### config.mk
export PLATFORM = asap7
export DESIGN_NAME = decode_queue
export DESIGN_NICKNAME = d
export VERILOG_FILES = /design/src/rtl/decode_queue_pkg.sv /design/src/rtl/decode_queue_opcode_decode.sv /design/src/rtl/decode_queue.sv
export SDC_FILE = /design/constraint.sdc
export NUM_CORES = 1
export LEC_CHECK = 0
export BUFFER_PORTS_ARGS = -buffer_cell BUFx2_ASAP7_75t_R
export CORE_ASPECT_RATIO = 0.9
export CORE_UTILIZATION = 56
export CORNER = TC
export DETAILED_ROUTE_END_ITERATION = 8
export PLACE_DENSITY = 0.77
export SLEW_MARGIN = 15
export SYNTH_ARGS = -nofsm -noshare
export SYNTH_HDL_FRONTEND = slang
export SYNTH_SLANG_ARGS = --single-unit
### constraint.sdc
# times in ps, capacitances in fF
create_clock -name clk -period 675 [get_ports clk]
set_input_delay 33.75 -clock clk [delete_from_list [all_inputs] [get_ports clk]]
set_output_delay 33.75 -clock clk [all_outputs]
set_load 0.5 [all_outputs]
### src/rtl/decode_queue_pkg.sv
// Shared encodings for the 6502 fetch-side decoder: addressing modes, instruction
// classes, register destinations, ALU ops and the decoded-bundle layout.
package decode_queue_pkg;

    typedef enum logic [1:0] {S_OP, S_LO, S_HI} state_e;

    typedef enum logic [2:0] {
        AM_IMPL, AM_IMM, AM_ZP, AM_ABS, AM_ZPX, AM_ABSX, AM_REL
    } addr_mode_e;

    typedef enum logic [7:0] {
        I_LDA, I_LDX, I_LDY, I_STA, I_STX, I_STY,
        I_ADC, I_SBC, I_AND, I_ORA, I_EOR,
        I_INC, I_DEC, I_ASL, I_LSR, I_ROL, I_ROR,
        I_BR,  I_JMP, I_INX, I_INY, I_DEX, I_DEY,
        I_TAX, I_TXA, I_TAY, I_TYA, I_TSX, I_TXS, I_NOP
    } instr_type_e;

    typedef enum logic [2:0] {RD_NONE, RD_A, RD_X, RD_Y, RD_MEM, RD_SP} reg_dest_e;

    typedef enum logic [4:0] {
        ALU_NOP, ALU_ADD, ALU_SUB, ALU_AND, ALU_OR, ALU_XOR,
        ALU_INC, ALU_DEC, ALU_ASL, ALU_LSR, ALU_ROL, ALU_ROR
    } alu_op_e;

    typedef struct packed {
        logic [1:0]  size;
        addr_mode_e  mode;
        instr_type_e itype;
        reg_dest_e   dest;
        alu_op_e     alu_op;
        logic        use_alu;
        logic        mem_read;
        logic        mem_write;
        logic        illegal;
    } dec_info_t;

    localparam int DEC_INFO_W = $bits(dec_info_t);

    function automatic logic [1:0] mode_size(addr_mode_e m);
        case (m)
            AM_IMPL:          return 2'd1;
            AM_ABS, AM_ABSX:  return 2'd3;
            default:          return 2'd2;
        endcase
    endfunction

endpackage

### src/rtl/decode_queue_opcode_decode.sv
// Purely combinational opcode -> decoded-bundle lookup for the supported 6502 subset.
module opcode_decode
    import decode_queue_pkg::*;
#(
    parameter bit TRAP_ILL = 1'b1
) (
    input  logic [7:0]            opcode,
    output logic [DEC_INFO_W-1:0] info
);

    dec_info_t   d;
    instr_type_e t;
    addr_mode_e  m;
    logic        legal;
    logic        rmw;
    logic        store;

    always_comb begin
        t = I_LDA;
        m = AM_IMPL;
        legal = 1'b1;
        case (opcode)
            8'hA9: begin t = I_LDA; m = AM_IMM;  end
            8'hA5: begin t = I_LDA; m = AM_ZP;   end
            8'hAD: begin t = I_LDA; m = AM_ABS;  end
            8'hB5: begin t = I_LDA; m = AM_ZPX;  end
            8'hBD: begin t = I_LDA; m = AM_ABSX; end
            8'hA2: begin t = I_LDX; m = AM_IMM;  end
            8'hA6: begin t = I_LDX; m = AM_ZP;   end
            8'hAE: begin t = I_LDX; m = AM_ABS;  end
            8'hA0: begin t = I_LDY; m = AM_IMM;  end
            8'hA4: begin t = I_LDY; m = AM_ZP;   end
            8'hAC: begin t = I_LDY; m = AM_ABS;  end
            8'h85: begin t = I_STA; m = AM_ZP;   end
            8'h8D: begin t = I_STA; m = AM_ABS;  end
            8'h95: begin t = I_STA; m = AM_ZPX;  end
            8'h9D: begin t = I_STA; m = AM_ABSX; end
            8'h86: begin t = I_STX; m = AM_ZP;   end
            8'h8E: begin t = I_STX; m = AM_ABS;  end
            8'h84: begin t = I_STY; m = AM_ZP;   end
            8'h8C: begin t = I_STY; m = AM_ABS;  end
            8'h69: begin t = I_ADC; m = AM_IMM;  end
            8'h65: begin t = I_ADC; m = AM_ZP;   end
            8'h6D: begin t = I_ADC; m = AM_ABS;  end
            8'h75: begin t = I_ADC; m = AM_ZPX;  end
            8'h7D: begin t = I_ADC; m = AM_ABSX; end
            8'hE9: begin t = I_SBC; m = AM_IMM;  end
            8'hE5: begin t = I_SBC; m = AM_ZP;   end
            8'hED: begin t = I_SBC; m = AM_ABS;  end
            8'h29: begin t = I_AND; m = AM_IMM;  end
            8'h25: begin t = I_AND; m = AM_ZP;   end
            8'h2D: begin t = I_AND; m = AM_ABS;  end
            8'h09: begin t = I_ORA; m = AM_IMM;  end
            8'h05: begin t = I_ORA; m = AM_ZP;   end
            8'h0D: begin t = I_ORA; m = AM_ABS;  end
            8'h49: begin t = I_EOR; m = AM_IMM;  end
            8'h45: begin t = I_EOR; m = AM_ZP;   end
            8'h4D: begin t = I_EOR; m = AM_ABS;  end
            8'hE6: begin t = I_INC; m = AM_ZP;   end
            8'hEE: begin t = I_INC; m = AM_ABS;  end
            8'hC6: begin t = I_DEC; m = AM_ZP;   end
            8'hCE: begin t = I_DEC; m = AM_ABS;  end
            8'h0A: begin t = I_ASL; m = AM_IMPL; end
            8'h06: begin t = I_ASL; m = AM_ZP;   end
            8'h4A: begin t = I_LSR; m = AM_IMPL; end
            8'h46: begin t = I_LSR; m = AM_ZP;   end
            8'h2A: begin t = I_ROL; m = AM_IMPL; end
            8'h26: begin t = I_ROL; m = AM_ZP;   end
            8'h6A: begin t = I_ROR; m = AM_IMPL; end
            8'h66: begin t = I_ROR; m = AM_ZP;   end
            8'h10, 8'h30, 8'h50, 8'h70,
            8'h90, 8'hB0, 8'hD0, 8'hF0: begin t = I_BR; m = AM_REL; end
            8'h4C: begin t = I_JMP; m = AM_ABS;  end
            8'hE8: t = I_INX;
            8'hC8: t = I_INY;
            8'hCA: t = I_DEX;
            8'h88: t = I_DEY;
            8'hAA: t = I_TAX;
            8'h8A: t = I_TXA;
            8'hA8: t = I_TAY;
            8'h98: t = I_TYA;
            8'hBA: t = I_TSX;
            8'h9A: t = I_TXS;
            8'hEA: t = I_NOP;
            default: legal = 1'b0;
        endcase

        rmw   = t inside {I_INC, I_DEC, I_ASL, I_LSR, I_ROL, I_ROR};
        store = t inside {I_STA, I_STX, I_STY};

        d        = '0;
        d.itype  = t;
        d.mode   = m;
        d.size   = mode_size(m);
        case (t)
            I_LDA, I_ADC, I_SBC, I_AND, I_ORA, I_EOR, I_TXA, I_TYA: d.dest = RD_A;
            I_LDX, I_TAX, I_TSX, I_INX, I_DEX:                      d.dest = RD_X;
            I_LDY, I_TAY, I_INY, I_DEY:                             d.dest = RD_Y;
            I_STA, I_STX, I_STY, I_INC, I_DEC:                      d.dest = RD_MEM;
            I_ASL, I_LSR, I_ROL, I_ROR: d.dest = (m == AM_IMPL) ? RD_A : RD_MEM;
            I_TXS:                                                  d.dest = RD_SP;
            default:                                                d.dest = RD_NONE;
        endcase
        case (t)
            I_ADC:               d.alu_op = ALU_ADD;
            I_SBC:               d.alu_op = ALU_SUB;
            I_AND:               d.alu_op = ALU_AND;
            I_ORA:               d.alu_op = ALU_OR;
            I_EOR:               d.alu_op = ALU_XOR;
            I_INC, I_INX, I_INY: d.alu_op = ALU_INC;
            I_DEC, I_DEX, I_DEY: d.alu_op = ALU_DEC;
            I_ASL:               d.alu_op = ALU_ASL;
            I_LSR:               d.alu_op = ALU_LSR;
            I_ROL:               d.alu_op = ALU_ROL;
            I_ROR:               d.alu_op = ALU_ROR;
            default:             d.alu_op = ALU_NOP;
        endcase
        d.use_alu   = (d.alu_op != ALU_NOP);
        // JMP's operand is a target address, not a data fetch
        d.mem_read  = (m inside {AM_ZP, AM_ABS, AM_ZPX, AM_ABSX}) && !store && (t != I_JMP);
        d.mem_write = store || (rmw && (m != AM_IMPL));

        if (!legal) begin
            d         = '0;
            d.size    = 2'd1;
            d.illegal = TRAP_ILL;
        end
    end

    assign info = d;

endmodule

### src/rtl/decode_queue.sv
// Byte-serial 6502 instruction assembler feeding a circular queue of decoded bundles.
module decode_queue
    import decode_queue_pkg::*;
#(
    parameter int DEPTH    = 4,
    parameter int PC_W     = 16,
    parameter bit TRAP_ILL = 1'b1
) (
    input  logic            clk,
    input  logic            rst,
    input  logic            flush,
    input  logic [PC_W-1:0] flush_pc,
    input  logic            byte_valid,
    input  logic [7:0]      byte_data,
    output logic            byte_ready,
    output logic            dec_valid,
    input  logic            dec_ready,
    output logic [PC_W-1:0] dec_pc,
    output logic [7:0]      dec_opcode,
    output logic [15:0]     dec_operand,
    output logic [1:0]      dec_size,
    output logic [2:0]      dec_addr_mode,
    output logic [7:0]      dec_instr_type,
    output logic [2:0]      dec_reg_dest,
    output logic [4:0]      dec_alu_op,
    output logic            dec_use_alu,
    output logic            dec_mem_read,
    output logic            dec_mem_write,
    output logic            dec_illegal
);

    localparam int PW = $clog2(DEPTH);
    localparam logic [PW:0] FULL = DEPTH[PW:0];

    state_e          state_q, state_d;
    logic [PC_W-1:0] pc_q, pc_d, op_pc_q, op_pc_d;
    logic [7:0]      op_q, op_d, lo_q, lo_d;
    logic [PW-1:0]   rd_ptr_q, rd_ptr_d, wr_ptr_q, wr_ptr_d;
    logic [PW:0]     count_q, count_d;

    logic [PC_W-1:0] q_pc_q      [DEPTH];
    logic [PC_W-1:0] q_pc_d      [DEPTH];
    logic [7:0]      q_op_q      [DEPTH];
    logic [7:0]      q_op_d      [DEPTH];
    logic [15:0]     q_operand_q [DEPTH];
    logic [15:0]     q_operand_d [DEPTH];
    dec_info_t       q_info_q    [DEPTH];
    dec_info_t       q_info_d    [DEPTH];

    logic [DEC_INFO_W-1:0] cur_raw;
    dec_info_t             cur_info;
    dec_info_t             head;
    logic [7:0]            dec_in;
    logic                  accept, pop, push;
    logic [15:0]           push_operand;

    // Once past the opcode byte, decode from the latched opcode so size stays valid
    assign dec_in = (state_q == S_OP) ? byte_data : op_q;

    opcode_decode #(.TRAP_ILL(TRAP_ILL)) u_opcode_decode (
        .opcode (dec_in),
        .info   (cur_raw)
    );
    assign cur_info = cur_raw;

    assign byte_ready = !rst && !flush && (count_q != FULL);
    assign accept     = byte_valid && byte_ready;
    assign dec_valid  = (count_q != '0);
    assign pop        = dec_valid && dec_ready;

    always_comb begin
        state_d      = state_q;
        pc_d         = pc_q;
        op_pc_d      = op_pc_q;
        op_d         = op_q;
        lo_d         = lo_q;
        rd_ptr_d     = rd_ptr_q;
        wr_ptr_d     = wr_ptr_q;
        q_pc_d       = q_pc_q;
        q_op_d       = q_op_q;
        q_operand_d  = q_operand_q;
        q_info_d     = q_info_q;
        push         = 1'b0;
        push_operand = '0;

        if (accept) begin
            pc_d = pc_q + 1'b1;
            case (state_q)
                S_OP: begin
                    op_d    = byte_data;
                    op_pc_d = pc_q;
                    lo_d    = '0;
                    if (cur_info.size == 2'd1) push = 1'b1;
                    else                       state_d = S_LO;
                end
                S_LO: begin
                    lo_d = byte_data;
                    if (cur_info.size == 2'd2) begin
                        push         = 1'b1;
                        push_operand = {8'h00, byte_data};
                        state_d      = S_OP;
                    end else begin
                        state_d = S_HI;
                    end
                end
                S_HI: begin
                    push         = 1'b1;
                    push_operand = {byte_data, lo_q};
                    state_d      = S_OP;
                end
                default: state_d = S_OP;
            endcase
        end

        if (push) begin
            q_pc_d[wr_ptr_q]      = (state_q == S_OP) ? pc_q : op_pc_q;
            q_op_d[wr_ptr_q]      = dec_in;
            q_operand_d[wr_ptr_q] = push_operand;
            q_info_d[wr_ptr_q]    = cur_info;
            wr_ptr_d              = wr_ptr_q + 1'b1;
        end
        if (pop) rd_ptr_d = rd_ptr_q + 1'b1;
        count_d = count_q + {{PW{1'b0}}, push} - {{PW{1'b0}}, pop};

        // Flush wins outright: drops the partial instruction and anything queued
        if (flush) begin
            state_d  = S_OP;
            pc_d     = flush_pc;
            count_d  = '0;
            rd_ptr_d = '0;
            wr_ptr_d = '0;
        end
    end

    always_ff @(posedge clk) begin
        if (rst) begin
            state_q  <= S_OP;
            pc_q     <= '0;
            op_pc_q  <= '0;
            op_q     <= '0;
            lo_q     <= '0;
            rd_ptr_q <= '0;
            wr_ptr_q <= '0;
            count_q  <= '0;
            for (int i = 0; i < DEPTH; i++) begin
                q_pc_q[i]      <= '0;
                q_op_q[i]      <= '0;
                q_operand_q[i] <= '0;
                q_info_q[i]    <= '0;
            end
        end else begin
            state_q     <= state_d;
            pc_q        <= pc_d;
            op_pc_q     <= op_pc_d;
            op_q        <= op_d;
            lo_q        <= lo_d;
            rd_ptr_q    <= rd_ptr_d;
            wr_ptr_q    <= wr_ptr_d;
            count_q     <= count_d;
            q_pc_q      <= q_pc_d;
            q_op_q      <= q_op_d;
            q_operand_q <= q_operand_d;
            q_info_q    <= q_info_d;
        end
    end

    assign head           = q_info_q[rd_ptr_q];
    assign dec_pc         = q_pc_q[rd_ptr_q];
    assign dec_opcode     = q_op_q[rd_ptr_q];
    assign dec_operand    = q_operand_q[rd_ptr_q];
    assign dec_size       = head.size;
    assign dec_addr_mode  = head.mode;
    assign dec_instr_type = head.itype;
    assign dec_reg_dest   = head.dest;
    assign dec_alu_op     = head.alu_op;
    assign dec_use_alu    = head.use_alu;
    assign dec_mem_read   = head.mem_read;
    assign dec_mem_write  = head.mem_write;
    assign dec_illegal    = head.illegal;

endmodule
### asap7_excerpts/config.mk
# From asap7/config.mk (excerpt)
# The design's config.mk overrides what is set with ?=.
export DONT_USE_CELLS          = *x1p*_ASAP7* *xp*_ASAP7*
export DONT_USE_CELLS          += SDF* ICG*
export IO_PLACER_H             ?= M4
export IO_PLACER_V             ?= M5
export MIN_ROUTING_LAYER       ?= M2
export MIN_CLK_ROUTING_LAYER   ?= M4
export MAX_ROUTING_LAYER       ?= M7
### asap7_excerpts/tech.lef
# From asap7/lef/asap7_tech_1x_201209.lef (excerpt)
LAYER M1
  TYPE ROUTING ;
  DIRECTION VERTICAL ;
  PITCH 0.036 ;
  WIDTH 0.018 ;
END M1
LAYER M2
  TYPE ROUTING ;
  DIRECTION HORIZONTAL ;
  WIDTH 0.018 ;
  PITCH 0.045 0.036 ;
END M2
LAYER M3
  TYPE ROUTING ;
  DIRECTION VERTICAL ;
  PITCH 0.036 ;
  WIDTH 0.018 ;
END M3
LAYER M4
  TYPE ROUTING ;
  DIRECTION HORIZONTAL ;
  PITCH 0.048 ;
  WIDTH 0.024 ;
END M4
LAYER M5
  TYPE ROUTING ;
  DIRECTION VERTICAL ;
  PITCH 0.048 ;
  WIDTH 0.024 ;
END M5
LAYER M6
  TYPE ROUTING ;
  DIRECTION HORIZONTAL ;
  PITCH 0.064 ;
  WIDTH 0.032 ;
END M6
LAYER M7
  TYPE ROUTING ;
  DIRECTION VERTICAL ;
  PITCH 0.064 ;
  WIDTH 0.032 ;
  TYPE ROUTING ;
  DIRECTION VERTICAL ;
END M7
# From asap7/lef/asap7sc7p5t_28_R_1x_220121a.lef (excerpt)
SITE asap7sc7p5t
  CLASS CORE ;
  SIZE 0.054 BY 0.270 ;
END asap7sc7p5t
### asap7_excerpts/setRC.tcl
# From asap7/setRC.tcl (excerpt)
# kohm/um and fF/um, for estimates until the routed wires are extracted.
set_layer_rc -layer M2 -resistance 4.62311E-02 -capacitance 1.84542E-01
set_layer_rc -layer M3 -resistance 3.63251E-02 -capacitance 1.53955E-01
set_layer_rc -layer M4 -resistance 2.03083E-02 -capacitance 1.89434E-01
set_layer_rc -layer M5 -resistance 1.93005E-02 -capacitance 1.71593E-01
set_layer_rc -layer M6 -resistance 1.18619E-02 -capacitance 1.76146E-01
set_layer_rc -layer M7 -resistance 1.25311E-02 -capacitance 1.47030E-01
set_wire_rc -signal -resistance 3.23151E-02 -capacitance 1.73323E-01
set_wire_rc -clock -resistance 5.13971E-02 -capacitance 1.44549E-01
### asap7_excerpts/cells.lib
/* Parts of the Liberty data used for synthesis and timing (excerpt, values as in the source).
   Cells: for some kinds of gate, the type with the most total area after synthesis of run 1. It
   also covers part of the worst setup path after synthesis of run 1. Some of that path's arcs have
   their delay table, with only the index points near the path's slews and loads. Where several
   tables fit an arc's edges, the slowest sets its delay; tables that set no delay on this path are
   left out. Further tables are examples, with their first few index points only. Units and nominal
   conditions, the same in each file, are given once. Everything else is left out. */
/* asap7/lib/NLDM/asap7sc7p5t_AO_RVT_TT_nldm_211120.lib.gz */
library (asap7sc7p5t_AO_RVT_TT_nldm_211120) {
  delay_model : table_lookup;
  capacitive_load_unit (1,ff);
  leakage_power_unit : "1pW";
  time_unit : "1ps";
  voltage_unit : "1V";
  input_threshold_pct_fall : 50;
  input_threshold_pct_rise : 50;
  nom_temperature : 25;
  nom_voltage : 0.7;
  output_threshold_pct_fall : 50;
  output_threshold_pct_rise : 50;
  slew_lower_threshold_pct_fall : 10;
  slew_lower_threshold_pct_rise : 10;
  slew_upper_threshold_pct_fall : 90;
  slew_upper_threshold_pct_rise : 90;
  operating_conditions (PVT_0P7V_25C) {
    process : 1;
    temperature : 25;
    voltage : 0.7;
  }
  lu_table_template (delay_template_7x7_x1) {
    variable_1 : input_net_transition;
    variable_2 : total_output_net_capacitance;
  }
  cell (AO21x1_ASAP7_75t_R) {
    area : 0.08748;
    leakage_power () {
      value : 121.333;
    }
    pin (Y) {
      direction : output;
      function : "(A1 * A2) + (B)";
      max_capacitance : 46.08;
    }
    pin (A1) {
      direction : input;
      capacitance : 0.556025;
      rise_capacitance : 0.556025;
      fall_capacitance : 0.547479;
    }
    pin (A2) {
      direction : input;
      capacitance : 0.57002;
      rise_capacitance : 0.57002;
      fall_capacitance : 0.56961;
    }
    pin (B) {
      direction : input;
      capacitance : 0.570737;
      rise_capacitance : 0.56451;
      fall_capacitance : 0.570737;
    }
  }
  cell (AO33x2_ASAP7_75t_R) {
    area : 0.1458;
    pin (Y) {
      direction : output;
      function : "(A1 * A2 * A3) + (B1 * B2 * B3)";
      max_capacitance : 92.16;
      timing () {
        related_pin : "A2";
        timing_sense : positive_unate;
        timing_type : combinational;
        when : "(A1 * A3 * B1 * B2 * !B3)";
        cell_fall (delay_template_7x7_x1) {
          index_1 ("10, 20, 40");
          index_2 ("2.88, 5.76");
          values ( \
            "45.6339, 52.2849", \
            "48.265, 54.9434", \
            "53.4147, 60.0957" \
          );
        }
      }
    }
    pin (A1) {
      direction : input;
      capacitance : 0.492687;
      rise_capacitance : 0.487809;
      fall_capacitance : 0.492687;
    }
    pin (A2) {
      direction : input;
      capacitance : 0.428966;
      rise_capacitance : 0.428966;
      fall_capacitance : 0.426029;
    }
    pin (A3) {
      direction : input;
      capacitance : 0.462165;
      rise_capacitance : 0.462165;
      fall_capacitance : 0.45874;
    }
    pin (B1) {
      direction : input;
      capacitance : 0.525446;
      rise_capacitance : 0.525077;
      fall_capacitance : 0.525446;
    }
    pin (B2) {
      direction : input;
      capacitance : 0.467888;
      rise_capacitance : 0.467888;
      fall_capacitance : 0.460805;
    }
    pin (B3) {
      direction : input;
      capacitance : 0.489034;
      rise_capacitance : 0.489034;
      fall_capacitance : 0.481269;
    }
  }
}
/* asap7/lib/NLDM/asap7sc7p5t_OA_RVT_TT_nldm_211120.lib.gz */
library (asap7sc7p5t_OA_RVT_TT_nldm_211120) {
  power_lut_template (power_template_7x7_x1) {
    variable_1 : input_transition_time;
    variable_2 : total_output_net_capacitance;
  }
  cell (OA211x2_ASAP7_75t_R) {
    area : 0.11664;
    leakage_power () {
      value : 158.446;
    }
    pin (Y) {
      direction : output;
      function : "(A1 * B * C) + (A2 * B * C)";
      max_capacitance : 92.16;
      internal_power () {
        related_pin : "C";
        when : "(!A1 * A2 * B)";
        rise_power (power_template_7x7_x1) {
          index_1 ("5, 10, 20");
          index_2 ("1.44, 2.88");
          values ( \
            "0.182451, 0.188444", \
            "0.18054, 0.186668", \
            "0.179179, 0.184837" \
          );
        }
      }
    }
    pin (A1) {
      direction : input;
      capacitance : 0.488092;
      rise_capacitance : 0.483123;
      fall_capacitance : 0.488092;
    }
    pin (A2) {
      direction : input;
      capacitance : 0.516908;
      rise_capacitance : 0.516651;
      fall_capacitance : 0.516908;
    }
    pin (B) {
      direction : input;
      capacitance : 0.393812;
      rise_capacitance : 0.393812;
      fall_capacitance : 0.387549;
    }
    pin (C) {
      direction : input;
      capacitance : 0.404454;
      rise_capacitance : 0.404454;
      fall_capacitance : 0.395856;
    }
  }
}
/* asap7/lib/NLDM/asap7sc7p5t_SEQ_RVT_TT_nldm_220123.lib */
library (asap7sc7p5t_SEQ_RVT_TT_nldm_220123) {
  lu_table_template (delay_template_7x7) {
    variable_1 : input_net_transition;
    variable_2 : total_output_net_capacitance;
  }
  power_lut_template (passive_power_template_7x1) {
    variable_1 : input_transition_time;
  }
  cell (DFFHQNx1_ASAP7_75t_R) {
    area : 0.2916;
    leakage_power () {
      value : 229.737;
    }
    pin (QN) {
      direction : output;
      function : "IQN";
      max_capacitance : 46.08;
      timing () {
        related_pin : "CLK";
        timing_sense : non_unate;
        timing_type : rising_edge;
        cell_fall (delay_template_7x7) {
          index_1 ("5, 10, 20");
          index_2 ("0.72, 1.44");
          values ( \
            "45.3965, 50.6291", \
            "47.1353, 52.3665", \
            "50.4067, 55.6394" \
          );
        }
      }
    }
    pin (CLK) {
      direction : input;
      capacitance : 0.474736;
      rise_capacitance : 0.474467;
      fall_capacitance : 0.474736;
      internal_power () {
        when : "(!D * !QN)";
        fall_power (passive_power_template_7x1) {
          index_1 ("5, 10, 20");
          values ( \
            "0.573837, 0.570405, 0.564506" \
          );
        }
      }
    }
    pin (D) {
      direction : input;
      capacitance : 0.558822;
      rise_capacitance : 0.558822;
      fall_capacitance : 0.555706;
    }
    ff (IQN,IQNN) {
      clocked_on : "CLK";
      next_state : "!D";
    }
  }
}
/* asap7/lib/NLDM/asap7sc7p5t_SIMPLE_RVT_TT_nldm_211120.lib.gz */
library (asap7sc7p5t_SIMPLE_RVT_TT_nldm_211120) {
  lu_table_template (delay_template_7x7_x1) {
    variable_1 : input_net_transition;
    variable_2 : total_output_net_capacitance;
  }
  cell (AND2x4_ASAP7_75t_R) {
    area : 0.1458;
    pin (Y) {
      direction : output;
      function : "(A * B)";
      max_capacitance : 184.32;
      timing () {
        related_pin : "A";
        timing_sense : positive_unate;
        timing_type : combinational;
        cell_fall (delay_template_7x7_x1) {
          index_1 ("10, 20");
          index_2 ("2.88, 5.76");
          values ( \
            "21.0385, 24.1266", \
            "24.7494, 27.8549" \
          );
        }
      }
    }
    pin (A) {
      direction : input;
      capacitance : 1.02282;
      rise_capacitance : 1.02282;
      fall_capacitance : 1.00014;
    }
    pin (B) {
      direction : input;
      capacitance : 0.986417;
      rise_capacitance : 0.98545;
      fall_capacitance : 0.986417;
    }
  }
  cell (FAx1_ASAP7_75t_R) {
    area : 0.20412;
    pin (CON) {
      direction : output;
      function : "(!A * !B) + (!A * !CI) + (!B * !CI)";
      max_capacitance : 46.08;
      timing () {
        related_pin : "B";
        timing_sense : negative_unate;
        timing_type : combinational;
        when : "(!A * CI)";
        cell_rise (delay_template_7x7_x1) {
          index_1 ("10, 20");
          index_2 ("0.72, 1.44, 2.88");
          values ( \
            "22.0323, 27.8644, 39.2851", \
            "25.1712, 31.0582, 42.4856" \
          );
        }
      }
    }
    pin (SN) {
      direction : output;
      function : "(A * B * !CI) + (A * !B * CI) + (!A * B * CI) + (!A * !B * !CI)";
      max_capacitance : 46.08;
    }
    pin (A) {
      direction : input;
      capacitance : 1.82696;
      rise_capacitance : 1.82329;
      fall_capacitance : 1.82696;
    }
    pin (B) {
      direction : input;
      capacitance : 1.99671;
      rise_capacitance : 1.99586;
      fall_capacitance : 1.99671;
    }
    pin (CI) {
      direction : input;
      capacitance : 1.49446;
      rise_capacitance : 1.4923;
      fall_capacitance : 1.49446;
    }
  }
  cell (NAND2x1_ASAP7_75t_R) {
    area : 0.08748;
    leakage_power () {
      value : 91.2355;
    }
    pin (Y) {
      direction : output;
      function : "(!A) + (!B)";
      max_capacitance : 46.08;
    }
    pin (A) {
      direction : input;
      capacitance : 0.990183;
      rise_capacitance : 0.990183;
      fall_capacitance : 0.953971;
    }
    pin (B) {
      direction : input;
      capacitance : 0.990331;
      rise_capacitance : 0.988843;
      fall_capacitance : 0.990331;
    }
  }
  cell (OR2x2_ASAP7_75t_R) {
    area : 0.08748;
    pin (Y) {
      direction : output;
      function : "(A) + (B)";
      max_capacitance : 92.16;
      timing () {
        related_pin : "B";
        timing_sense : positive_unate;
        timing_type : combinational;
        cell_fall (delay_template_7x7_x1) {
          index_1 ("10, 20, 40, 80");
          index_2 ("1.44, 2.88, 5.76");
          values ( \
            "24.0987, 27.5225, 33.2169", \
            "27.3217, 30.7461, 36.4453", \
            "33.2661, 36.7419, 42.4701", \
            "41.655, 45.286, 51.1951" \
          );
        }
      }
    }
    pin (A) {
      direction : input;
      capacitance : 0.506717;
      rise_capacitance : 0.495458;
      fall_capacitance : 0.506717;
    }
    pin (B) {
      direction : input;
      capacitance : 0.520764;
      rise_capacitance : 0.520764;
      fall_capacitance : 0.519559;
    }
  }
}
Use of the excerpt's cells after synthesis of run 1:

Instances and area
* DFFHQNx1: number 301, area of all instances 87.772 um^2
* OA211x2: number 293, area of all instances 34.176 um^2
* NAND2x1: number 283, area of all instances 24.757 um^2
* AO21x1: number 194, area of all instances 16.971 um^2
* OR2x2: number 19, area of all instances 1.662 um^2
* AND2x4: number 2, area of all instances 0.292 um^2
* FAx1: number 1, area of all instances 0.204 um^2
* AO33x2: number 1, area of all instances 0.146 um^2
* other types (34): number 869, area of all instances 74.183 um^2
* all cells: number 1963, area of all instances 240.162 um^2

Worst setup path after synthesis of run 1, arc by arc:

Ideal clock, no wire load.

* kind: reg-to-reg
* launch clock arrival: 0.0 ps

Arc by arc
* DFFHQNx1: arc CLK->QN, edges rise->fall, input slew 0.0 ps, output load 1.20 fF, cell delay 47.2 ps, arrival at the output 47.2 ps
* BUFx6f: arc A->Y, edges fall->fall, input slew 22.9 ps, output load 6.80 fF, cell delay 25.0 ps, arrival at the output 72.2 ps
* AND2x4: arc A->Y, edges fall->fall, input slew 12.7 ps, output load 2.33 fF, cell delay 21.4 ps, arrival at the output 93.7 ps
* BUFx6f: arc A->Y, edges fall->fall, input slew 8.9 ps, output load 7.40 fF, cell delay 20.6 ps, arrival at the output 114.3 ps
* AOI21x1: arc A2->Y, edges fall->rise, input slew 13.1 ps, output load 1.41 fF, cell delay 15.2 ps, arrival at the output 129.4 ps
* BUFx4f: arc A->Y, edges rise->rise, input slew 22.4 ps, output load 7.35 fF, cell delay 27.0 ps, arrival at the output 156.5 ps
* AND2x2: arc B->Y, edges rise->rise, input slew 20.3 ps, output load 3.49 fF, cell delay 29.1 ps, arrival at the output 185.5 ps
* AO32x1: arc A3->Y, edges rise->rise, input slew 20.7 ps, output load 0.95 fF, cell delay 27.1 ps, arrival at the output 212.7 ps
* OAI21x1: arc A2->Y, edges rise->fall, input slew 15.8 ps, output load 3.34 fF, cell delay 18.1 ps, arrival at the output 230.8 ps
* OA211x2: arc C->Y, edges fall->fall, input slew 28.1 ps, output load 1.85 fF, cell delay 46.4 ps, arrival at the output 277.2 ps
* AO33x2: arc A2->Y, edges fall->fall, input slew 17.0 ps, output load 4.37 fF, cell delay 50.9 ps, arrival at the output 328.1 ps
* BUFx6f: arc A->Y, edges fall->fall, input slew 25.4 ps, output load 9.46 fF, cell delay 27.6 ps, arrival at the output 355.7 ps
* BUFx2: arc A->Y, edges fall->fall, input slew 15.7 ps, output load 5.47 fF, cell delay 30.0 ps, arrival at the output 385.7 ps
* OR2x2: arc B->Y, edges fall->fall, input slew 22.8 ps, output load 2.00 fF, cell delay 29.5 ps, arrival at the output 415.1 ps
* FAx1: arc B->CON, edges fall->rise, input slew 13.2 ps, output load 0.94 fF, cell delay 24.8 ps, arrival at the output 440.0 ps
* XNOR2x2: arc B->Y, edges rise->fall, input slew 41.3 ps, output load 0.84 fF, cell delay 40.8 ps, arrival at the output 480.8 ps
* XNOR2x2: arc B->Y, edges fall->rise, input slew 10.3 ps, output load 0.53 fF, cell delay 27.8 ps, arrival at the output 508.5 ps
* AND2x2: arc B->Y, edges rise->rise, input slew 9.0 ps, output load 0.56 fF, cell delay 18.5 ps, arrival at the output 527.0 ps

* data arrival time: 527.0 ps
* required time: 656.8 ps
* slack: 129.7 ps

==> metrics.cfg, run 1 <==
[pwr]
cellPowerDensity_nw_per_um2 = 4202
power_leakage_nw = 249.8
ir_drop_v = 0.002697

[critical_path]
slowest_delay_ps = 80
startpoint_type = register
cp.required_ps = 752
crit_path_top_delay_cell = DFFHQNx1
critPathKind = reg2reg
cp-end-kind = register
cp.arrival_ps = 723
crit_fanout = 36
r2r_setup_slack_ps = 29
path_cells = BUFx3 -> AOI21x1 -> AO21x1 -> OA211x2 -> AO22x1 -> AOI211x1 -> NAND3x1 -> AO33x2 -> BUFx3 -> NAND3x2 -> BUFx3 -> NAND2x1 -> OA211x2
crit_top_cell = BUFx3

[route]
ant_nets = 0
detailedRoute.firstIterationViolations = 503
route.detailed.drc = 0
vias_per_cell = 8.259
routed_wl_um = 5113
wl_per_cell_um = 2.408
first_pass_iters = 4
num_vias = 17533

[cts]
numCtsBuffers = 17
clk_pin_slew_worst_paths_ps = 18
h-tree-depth = 1
cts_tree = done
cts_root_buf = BUFx8
cts_sinks = 301
clock_latency_ps = 91
cts_setup_buffers = 0
cts_max_path_buffers = 3

[grt]
grt_max_degree = 95
gr-total-overflow = 0
grt_pass1_wl_um = 7983
grt.total_usage_pct = 11.76
grt_pass1_vias = 15365

[timing]
finalHoldViolCount = 0
fin_skew_ps = 10.23
fmax_ghz = 1.549
relSlewSlack_pct = 19.22
tightest_slew_ps = 258.5
rsz0062_at_grt = no
setup_tns_ps = 0
finalCritPeriodShare_pct = 95.63
period_minus_slack_ps = 645.5
report.final.setup_viol = 0
drv_slew = 0

[die]
die-area_sq_um = 515.8
placeableCoreArea_sq_um = 423.1
die_h_um = 21.65
num_rows = 72
start_util_pct = 56.77
num_io_pins = 96
die_w_um = 23.83

[cells_and_area]
n_fill_cell = 2161
areaGrowthSynthToFinish_pct = 4.122
final_nets = 1999
final_layout_size_suffix_gt1_share_pct = 32.90
fin_area_sq_um = 250.1
final_core_util_pct = 59.11
diodes = 0

[synthesis]
ys_seq_area_share_pct = 36.55
syn_avg_cell_area_sq_um = 0.1223
netlist_area_sq_um = 240.2
ys_seq_elements = 301
ys_types = 42
netlist_instances = 1963
synth_warnings = 1

[flow_run]
maxCapViolations = 0

[hold_path]
hold_path.class = in2reg

[placement]
portBuffers = 91
dpl.hpwl_um = 3409
gp_congestion = 0.6051
dpl-instance-area_sq_um = 241.5

[outcome]
status = complete, no violations

-- routing by layer --
metal	vias up	track usage [%]	routed length [um]
M1	6716	-	-
M2	9426	30.60	2018
M3	1256	22.62	2365
M4	125	2.476	615
M5	10	1.607	107
M6	0	0	6
M7	-	0	0
-- state kept, by name (all words and copies together) (netlist names) --
name,count
q_operand_q,64
rd_ptr_q,2
count_q,3
q_op_q,32
op_q,8
lo_q,8
state_q,2
q_info_q,84
pc_q,16
wr_ptr_q,2
q_pc_q,64
op_pc_q,16
-- where the power goes --
group | switching [mW] | internal [mW] | total (mW)
clock network | 0.183 | 0.187 | 0.370
registers | 0.00868 | 0.545 | 0.554
logic | 0.0697 | 0.0570 | 0.127
total | 0.262 | 0.789 | 1.05
-- area by class of cell --
| cell class | count | area (sq um) | share of cell area (%) |
|---|---|---|---|
| multi-input cells | 1260 | 129.1 | 51.61 |
| flip-flops and latches | 301 | 87.82 | 35.12 |
| repair buffers | 150 | 12.07 | 4.828 |
| inverters | 235 | 10.34 | 4.134 |
| clock buffers | 25 | 6.036 | 2.414 |
| well taps | 144 | 4.199 | 1.679 |
| clock inverters | 4 | 0.3645 | 0.1458 |
| tie cells | 4 | 0.1750 | 0.06997 |
-- critical path, delay by kind of cell (launching register included) --
family	cells	cell delay, ps
AOI/OAI and AO/OA	7	326
DFF	1	80
and+or+nand+nor	3	58
buffers and inverters	3	146
-- cell families (layout without fill, tap and decap cells) --
kind of cell	after synthesis	in the layout	share of synthesized area (%)
xor gates and xnor gates	11	11	0.7346
DFF	301	301	36.55
AOI/OAI and AO/OA	641	641	30.04
other	1	4	0.01821
adders and majority gates	1	1	0.08499
and+or+nand+nor	607	607	22.88
buffers and inverters	401	414	9.695
-- synthesized netlist by cell type --
| library cell | n | area, sq um |
|---|---|---|
| INVx1 | 235 | 10.28 |
| TIELOx1 | 1 | 0.04374 |
| AOI21x1 | 12 | 1.400 |
| AOI221x1 | 4 | 0.8165 |
| AND5x1 | 1 | 0.1166 |
| NAND2x1 | 283 | 24.76 |
| NAND3x1 | 7 | 1.123 |
| DFFHQNx1 | 301 | 87.77 |
| AO221x1 | 3 | 0.4374 |
| AND2x4 | 2 | 0.2916 |
| OAI21x1 | 10 | 1.166 |
| NOR2x1 | 82 | 7.173 |
| AND4x1 | 16 | 1.633 |
| BUFx2 | 140 | 10.21 |
| BUFx4f | 2 | 0.2333 |
| NAND3x2 | 1 | 0.2916 |
| NOR3x1 | 5 | 0.8019 |
| AO21x1 | 194 | 16.97 |
| XOR2x2 | 2 | 0.3208 |
| AO31x2 | 1 | 0.2333 |
| AO33x2 | 1 | 0.1458 |
| AO221x2 | 1 | 0.1604 |
| NAND2x2 | 3 | 0.4374 |
| AND3x1 | 51 | 4.461 |
| AO32x1 | 16 | 1.866 |
| OR3x1 | 37 | 3.237 |
| OA211x2 | 293 | 34.18 |
| AOI211x1 | 38 | 6.648 |
| BUFx6f | 8 | 1.166 |
| XNOR2x2 | 9 | 1.443 |
| OR2x2 | 19 | 1.662 |
| FAx1 | 1 | 0.2041 |
| OR5x1 | 4 | 0.4666 |
| OA21x2 | 38 | 3.878 |
| OA22x2 | 8 | 1.166 |
| AOI22x1 | 5 | 0.7290 |
| OR4x1 | 7 | 0.7144 |
| OAI22x1 | 1 | 0.1458 |
| BUFx3 | 16 | 1.400 |
| AND2x2 | 89 | 7.786 |
| AO211x2 | 1 | 0.2333 |
| AO22x1 | 15 | 1.968 |
-- metrics by stage --
| step | setup WS (ps) | std cells | total power, mW | hold slack, ps |
|---|---|---|---|---|
| after floorplan | 129.7 | 1966 | 0.6731 | 56.44 |
| after global placement | 60.43 | 2065 | 0.6947 | 58.02 |
| after detailed placement | 49.87 | 2065 | 0.6959 | 58.06 |
| after CTS | 45.79 | 2123 | 1.053 | 0.09689 |
| after global routing | 20.03 | 2123 | 1.072 | 0.2398 |
| final | 29.48 | 2123 | 1.051 | 3.190 |
-- repair_timing --
| item | 4_1_cts | 5_1_grt |
|---|---|---|
| hold buffers | 29 | 0 |
| endpoints found under the hold margin | 26 | 0 |
| gates resized for setup | 0 | 0 |
-- final timing paths --
kind,end,start,depth (start not counted)
max reg2reg,q_op_q[9],state_q[0],13
min,pc_q[12],flush_pc[12],4
max,q_op_q[9],state_q[0],13
min reg2reg,q_info_q[79],q_info_q[79],1
-- layout by cell type (no fill, tap or decap), drive strengths merged, types with 37 or more instances in the layout --
cell,n
OA21,38
AND2,91
AO21,194
NOR2,82
OR3,37
BUF,175
NAND2,286
AOI211,38
OA211,293
DFFHQN,301
AND3,51
INV,239
Power figures use the tool's default switching activity.
==> run 2: changes to the inputs <==
==> constraint.sdc (replaced) <==
# times in ps, capacitances in fF
create_clock -name clk -period 675 [get_ports clk]
set_input_delay 33.75 -clock clk [delete_from_list [all_inputs] [get_ports clk]]
set_output_delay 33.75 -clock clk [all_outputs]
set_load 2 [all_outputs]
==> run 2 against run 1 <==
- worst hold slack worse by 2.0 ps
- worst setup slack got worse by 10 ps
- clock skew decreased by 0.12 ps
==> metrics.cfg, run 2 (same netlist as run 1, synthesis figures left out) <==
[cells_and_area]
final_cell_mix = DFFHQNx1, OA211x2, NAND2x1  ; unchanged
top_regs = q_info_q (84), q_operand_q (64), q_pc_q (64)  ; unchanged
areaGrowthSynthToFinish_pct = 4.189  ; was 4.122%
final_common_cell = DFFHQNx1  ; unchanged
n_fill_cell = 2188  ; was 2,161
largest-register = q_info_q  ; unchanged
final_layout_size_suffix_gt1_share_pct = 32.76  ; was 32.90%
final_core_util_pct = 59.15  ; was 59.11%
final_nets = 1994  ; was 1,999
largest_reg_flops = 84  ; unchanged
diodes = 0  ; unchanged

[placement]
dp_slack_ps = 38.74  ; was 49.87 ps
portBuffers = 91  ; unchanged
dpl.hpwl_um = 3395  ; was 3409 um
gp_congestion = 0.6183  ; was 0.6051

[route]
route.detailed.drc = 0  ; unchanged
vias_per_cell = 8.308  ; was 8.259
wl_per_cell_um = 2.402  ; was 2.408 um
detailedRoute.firstIterationViolations = 608  ; was 503
ant_nets = 0  ; unchanged
routed_wl_um = 5090  ; was 5113 um
num_vias = 17604  ; was 17,533
first_pass_iters = 6  ; was 4

[die]
die_h_um = 21.65  ; unchanged
die_w_um = 23.83  ; unchanged
num_rows = 72  ; unchanged
placeableCoreArea_sq_um = 423.1  ; unchanged
start_util_pct = 56.77  ; unchanged
num_io_pins = 96  ; unchanged
die-area_sq_um = 515.8  ; unchanged

[hold_path]
hold_path.class = in2reg  ; unchanged
hold_start = flush_pc[14]  ; was flush_pc[12]
whs_path_depth = 4  ; unchanged
worstHoldEndpoint = pc_q[14]  ; was pc_q[12]

[grt]
gr-total-overflow = 0  ; unchanged
grt.total_usage_pct = 11.63  ; was 11.76%
grt_pass1_vias = 15269  ; was 15,365
grt_use_m3_pct = 22.37  ; was 22.62%
grt_max_degree = 93  ; was 95
use_m2_pct = 30.77  ; was 30.60%
use_m4_pct = 1.993  ; was 2.476%
grt_pass1_wl_um = 7896  ; was 7983 um
grt.busiest_layer = M2  ; unchanged

[cts]
h-tree-depth = 1  ; unchanged
cts_root_buf = BUFx8  ; unchanged
cts_max_path_buffers = 3  ; unchanged
cts_tree = done  ; unchanged
clk_pin_slew_worst_paths_ps = 18  ; about the same
cts_setup_buffers = 0  ; unchanged
cts_sinks = 301  ; unchanged
numCtsBuffers = 18  ; was 17
clock_latency_ps = 89  ; was 91 ps

[critical_path]
rr_startpoint = state_q[1]  ; was state_q[0]
cp-end-kind = register  ; unchanged
crit_fanout = 24  ; was 36
cp.arrival_ps = 728  ; was 723 ps
r2r_setup_slack_ps = 19  ; was 29 ps
critPathKind = reg2reg  ; unchanged
r2r_end = q_operand_q[55]  ; was q_op_q[9]
startpoint_type = register  ; unchanged
cp.required_ps = 748  ; was 752 ps
reg2reg_depth = 12  ; was 13

[timing]
fmax_ghz = 1.525  ; was 1.549 GHz
fin_skew_ps = 10.11  ; was 10.23 ps
setup_ws_ps = 19.24  ; was 29.48 ps
rsz0062_at_grt = no  ; unchanged
tightest_slew_ps = 220.8  ; was 258.5 ps
drv_slew = 0  ; unchanged
finalCritPeriodShare_pct = 97.15  ; was 95.63%
period_minus_slack_ps = 655.8  ; was 645.5 ps
report.final.setup_viol = 0  ; unchanged
setup_tns_ps = 0  ; unchanged
relSlewSlack_pct = 30.99  ; was 19.22%
finalHoldViolCount = 0  ; unchanged

[pwr]
internal_power_uw = 806.4  ; was 788.9 uW
power_leakage_nw = 250.4  ; was 249.8 nW
power.total_mw = 1.074  ; was 1.051 mW
ir_drop_v = 0.002551  ; was 0.002697 V
p_switching_uw = 267.4  ; was 261.7 uW
cellPowerDensity_nw_per_um2 = 4292  ; was 4202 nW/um^2
p_comb_share_pct = 12.2  ; was 12.1%
power.share.switching_pct = 24.90  ; about the same
clkPwrFrac_pct = 36.2  ; was 35.2%
seqPwrFrac_pct = 51.6  ; was 52.7%

[outcome]
status = complete, no violations  ; unchanged

[flow_run]
maxCapViolations = 0  ; unchanged

run 2: cell types whose count changed in the layout (fill, tap and decap cells not counted):
| cell | previous run | this run |
|---|---|---|
| INVx8 | 1 | 0 |
| BUFx4f | 4 | 5 |
| BUFx3 | 21 | 17 |
| INVx3 | 3 | 2 |
| INVx6 | 0 | 1 |
| BUFx16f | 14 | 16 |
| BUFx2 | 122 | 120 |
run 2: critical path: stages (launching register included):
cell	delay (ps)
DFFHQNx1	81
BUFx3	47
NAND3x1	29
OAI21x1	49
OA211x2	61
AO22x1	29
AOI211x1	38
NAND3x1	19
AO33x2	84
NAND3x1	106
BUFx3	50
AND2x2	25
AOI211x1	10
run 2: what timing repair did:
action,in CTS,in global routing
hold buffers,25,1
hold endpoints to repair,23,1
resized for setup,0,0
run 2: area by class of cell:
cell class                      count  area (sq um)  share of cell area, %
Clock inverter                      3        0.2624                 0.1049
Tie cell                            4        0.1750                0.06992
Timing Repair Buffer              144         11.71                  4.679
Inverter                          235         10.34                  4.131
Clock buffer                       28         6.663                  2.663
Sequential cell                   301         87.82                  35.09
Tap cell                          144         4.199                  1.678
Multi-Input combinational cell   1260         129.1                  51.58
run 2: how the worst max path moves through the flow:
stage | from | end | slack, ps | cells after the start
2_1_floorplan | state_q[0] | count_q[2] | 130 | 17
3_3_place_gp | state_q[1] | count_q[2] | 46 | 14
3_5_place_dp | state_q[1] | q_info_q[81] | 39 | 12
4_1_cts | state_q[1] | q_operand_q[55] | 29 | 12
5_1_grt | state_q[0] | q_operand_q[45] | 5 | 12
6_report | state_q[1] | q_operand_q[55] | 19 | 12
run 2: metrics by stage:
| stage | hold slack (ps) | cell area, sq um | instances |
|---|---|---|---|
| after floorplan | 56.44 | 240.3 | 1966 |
| after global placement | 58.04 | 241.4 | 2062 |
| after detailed placement | 58.63 | 241.4 | 2062 |
| after CTS | 0.2065 | 250.1 | 2118 |
| after global routing | 0.2472 | 250.2 | 2119 |
| final | 1.195 | 250.2 | 2119 |
run 2: routing by layer:
| metal | share of wire (%) | wire, um |
|---|---|---|
| M6 | 0.039 | 2 |
| M4 | 13 | 648 |
| M2 | 39 | 1996 |
| M7 | 0 | 0 |
| M5 | 1.7 | 88 |
| M3 | 46 | 2353 |
run 2: power groups by stage:
stage / sequential, mW / clock [mW] / combinational, mW
floorplan: 0.570 / 0 / 0.107
global placement: 0.572 / 0 / 0.127
detailed placement: 0.572 / 0 / 0.128
CTS: 0.555 / 0.390 / 0.131
global route: 0.554 / 0.403 / 0.137
finish: 0.554 / 0.389 / 0.131
==> run 3: changes to the inputs <==
--- a/config.mk
+++ b/config.mk
@@ -7,10 +7,10 @@
 export LEC_CHECK = 0
 export BUFFER_PORTS_ARGS = -buffer_cell BUFx2_ASAP7_75t_R
 export CORE_ASPECT_RATIO = 0.9
-export CORE_UTILIZATION = 56
+export CORE_UTILIZATION = 50
 export CORNER = TC
 export DETAILED_ROUTE_END_ITERATION = 8
-export PLACE_DENSITY = 0.77
+export PLACE_DENSITY = 0.69
 export SLEW_MARGIN = 15
 export SYNTH_ARGS = -nofsm -noshare
 export SYNTH_HDL_FRONTEND = slang
==> run 3 against run 2 <==
- power is 2.7% higher
- core utilization is 5.7 points lower
- non-clock buffer count is 12 higher
- critical endpoint is now q_pc_q[56]
- largest cell class unchanged
- largest power group unchanged
==> metrics.cfg, run 3 (same netlist as run 1, synthesis figures left out) <==
[timing]
period_minus_slack_ps = 653.9  ; was 655.8 ps
tightest_slew_ps = 254.5  ; was 220.8 ps
report.final.setup_viol = 0  ; unchanged
setup_tns_ps = 0  ; unchanged
rsz0062_at_grt = no  ; unchanged
setup_ws_ps = 21.14  ; was 19.24 ps
finalHoldViolCount = 0  ; unchanged
finalCritPeriodShare_pct = 96.87  ; was 97.15%
fmax_ghz = 1.529  ; was 1.525 GHz
relSlewSlack_pct = 20.45  ; was 30.99%
drv_slew = 0  ; unchanged
fin_skew_ps = 9.275  ; was 10.11 ps

[cells_and_area]
final_cell_mix = DFFHQNx1, OA211x2, NAND2x1  ; unchanged
largest_reg_flops = 84  ; unchanged
final_nets = 2006  ; was 1,994
fin_area_sq_um = 252.7  ; was 250.2 sq um
top_regs = q_info_q (84), q_operand_q (64), q_pc_q (64)  ; unchanged
final_layout_size_suffix_gt1_share_pct = 33.20  ; was 32.76%
n_fill_cell = 2473  ; was 2,188
areaGrowthSynthToFinish_pct = 5.203  ; was 4.189%
largest-register = q_info_q  ; unchanged
diodes = 0  ; unchanged
final_core_util_pct = 53.40  ; was 59.15%
final_common_cell = DFFHQNx1  ; unchanged

[placement]
dpl-instance-area_sq_um = 241.8  ; was 241.4 sq um
dp_slack_ps = 43.03  ; was 38.74 ps
gp_congestion = 0.6202  ; was 0.6183
dpl.hpwl_um = 3450  ; was 3395 um
portBuffers = 91  ; unchanged

[critical_path]
r2r_end = q_pc_q[56]  ; was q_operand_q[55]
cp.required_ps = 754  ; was 748 ps
startpoint_type = register  ; unchanged
cp-startpoint = state_q[0]  ; was state_q[1]
critPathKind = reg2reg  ; unchanged
r2r_setup_slack_ps = 21  ; was 19 ps
rr_startpoint = state_q[0]  ; was state_q[1]
crit_fanout = 96  ; was 24
cp-end-kind = register  ; unchanged
cp.arrival_ps = 733  ; was 728 ps
cp-endpoint = q_pc_q[56]  ; was q_operand_q[55]
reg2reg_depth = 13  ; was 12

[cts]
cts_sinks = 301  ; unchanged
clk_pin_slew_worst_paths_ps = 17  ; was 18 ps
cts_tree = done  ; unchanged
cts_max_path_buffers = 3  ; unchanged
h-tree-depth = 1  ; unchanged
clock_latency_ps = 89  ; about the same
numCtsBuffers = 18  ; unchanged
cts_setup_buffers = 0  ; unchanged
cts_root_buf = BUFx8  ; unchanged

[pwr]
ir_drop_v = 0.002143  ; was 0.002551 V
power_leakage_nw = 254.2  ; was 250.4 nW
power.total_mw = 1.103  ; was 1.074 mW
cellPowerDensity_nw_per_um2 = 4365  ; was 4292 nW/um^2

[route]
detailedRoute.firstIterationViolations = 607  ; was 608
route.detailed.drc = 0  ; unchanged
num_vias = 17542  ; was 17,604
wl_m2_um = 2207  ; was 1996 um
vias_per_cell = 8.197  ; was 8.308
top_layer = M5  ; was M6
route.m3.wl_um = 2365  ; was 2353 um
first_pass_iters = 4  ; was 6
wl_m4_um = 539  ; was 648 um
ant_nets = 0  ; unchanged
routed_wl_um = 5193  ; was 5090 um
wl_per_cell_um = 2.427  ; was 2.402 um

[grt]
gr-total-overflow = 0  ; unchanged
grt.total_usage_pct = 10.60  ; was 11.63%
grt_pass1_wl_um = 7954  ; was 7896 um
grt_pass1_vias = 14880  ; was 15,269
grt_max_degree = 117  ; was 93

[die]
die_h_um = 22.79  ; was 21.65 um
placeableCoreArea_sq_um = 473.2  ; was 423.1 sq um
start_util_pct = 50.76  ; was 56.77%
die-area_sq_um = 572.1  ; was 515.8 sq um
num_rows = 76  ; was 72
die_w_um = 25.10  ; was 23.83 um
num_io_pins = 96  ; unchanged

[flow_run]
maxCapViolations = 0  ; unchanged

[outcome]
status = complete, no violations  ; unchanged

[hold_path]
hold_path.class = in2reg  ; unchanged

run 3: cell count changes in the layout (fill, tap and decap cells not counted):
cell,change
BUFx10,+1
CKINVDCx14,+1
BUFx2,+7
INVx3,-2
INVx6,-1
BUFx16f,+2
BUFx4f,-1
BUFx3,+1
BUFx6f,+5
run 3: stage by stage:
step | cells | hold slack, ps
2_1_floorplan | 1966 | 56.44
3_3_place_gp | 2073 | 58.22
3_5_place_dp | 2073 | 59.60
4_1_cts | 2138 | 0.04300
5_1_grt | 2140 | 0.2869
6_report | 2140 | 3.591
run 3: final cells by class:
class                      count  area (sq um)  share of cell area [%]
multi-input combinational   1260         129.1                   51.08
sequential                   301         87.82                   34.76
timing repair buffer         156         13.06                   5.171
inverter                     235         10.34                   4.091
clock buffer                  31         7.363                   2.914
tap                          152         4.432                   1.754
clock inverter                 1        0.4082                  0.1616
tie                            4        0.1750                 0.06925
run 3: layer usage:
| metal | up-vias | global-route usage [%] |
|---|---|---|
| M1 | 6732 | - |
| M2 | 9670 | 28.31 |
| M3 | 1054 | 20.25 |
| M4 | 86 | 1.749 |
| M5 | 0 | 1.223 |
| M6 | 0 | 0 |
| M7 | - | 0 |
run 3: worst min-delay path by stage:
stage	start	end	slack [ps]	cells after the start
after global placement	q_info_q[4]	q_info_q[4]	58	1
after detailed placement	q_info_q[79]	q_info_q[79]	60	1
after global routing	flush_pc[11]	pc_q[11]	0.3	4
final	flush_pc[11]	pc_q[11]	4	4
after floorplan	q_info_q[4]	q_info_q[4]	56	1
after CTS	flush_pc[11]	pc_q[11]	0.04	4
run 3: worst max-delay path, stage by stage (launching register included):
cell and delay (ps):
DFFHQNx1 71, BUFx3 45, AOI21x1 23, AOI21x1 52, OA211x2 47, AO22x1 36
AOI211x1 41, NAND3x1 37, AO33x2 67, BUFx3 42, AND3x1 31, BUFx10 45
NAND2x1 17, OA211x2 40
run 3: where the power goes:
part	total, mW	internal, mW	leakage [nW]	switching, mW
Combinational	0.133	0.0580	176	0.0749
Clock	0.417	0.226	11.6	0.190
Sequential	0.553	0.546	66.4	0.00757
run 3: timing repair:
item | CTS | global route
hold buffers | 33 | 0
gates resized for setup | 0 | 0
endpoints found under the hold margin | 27 | 0
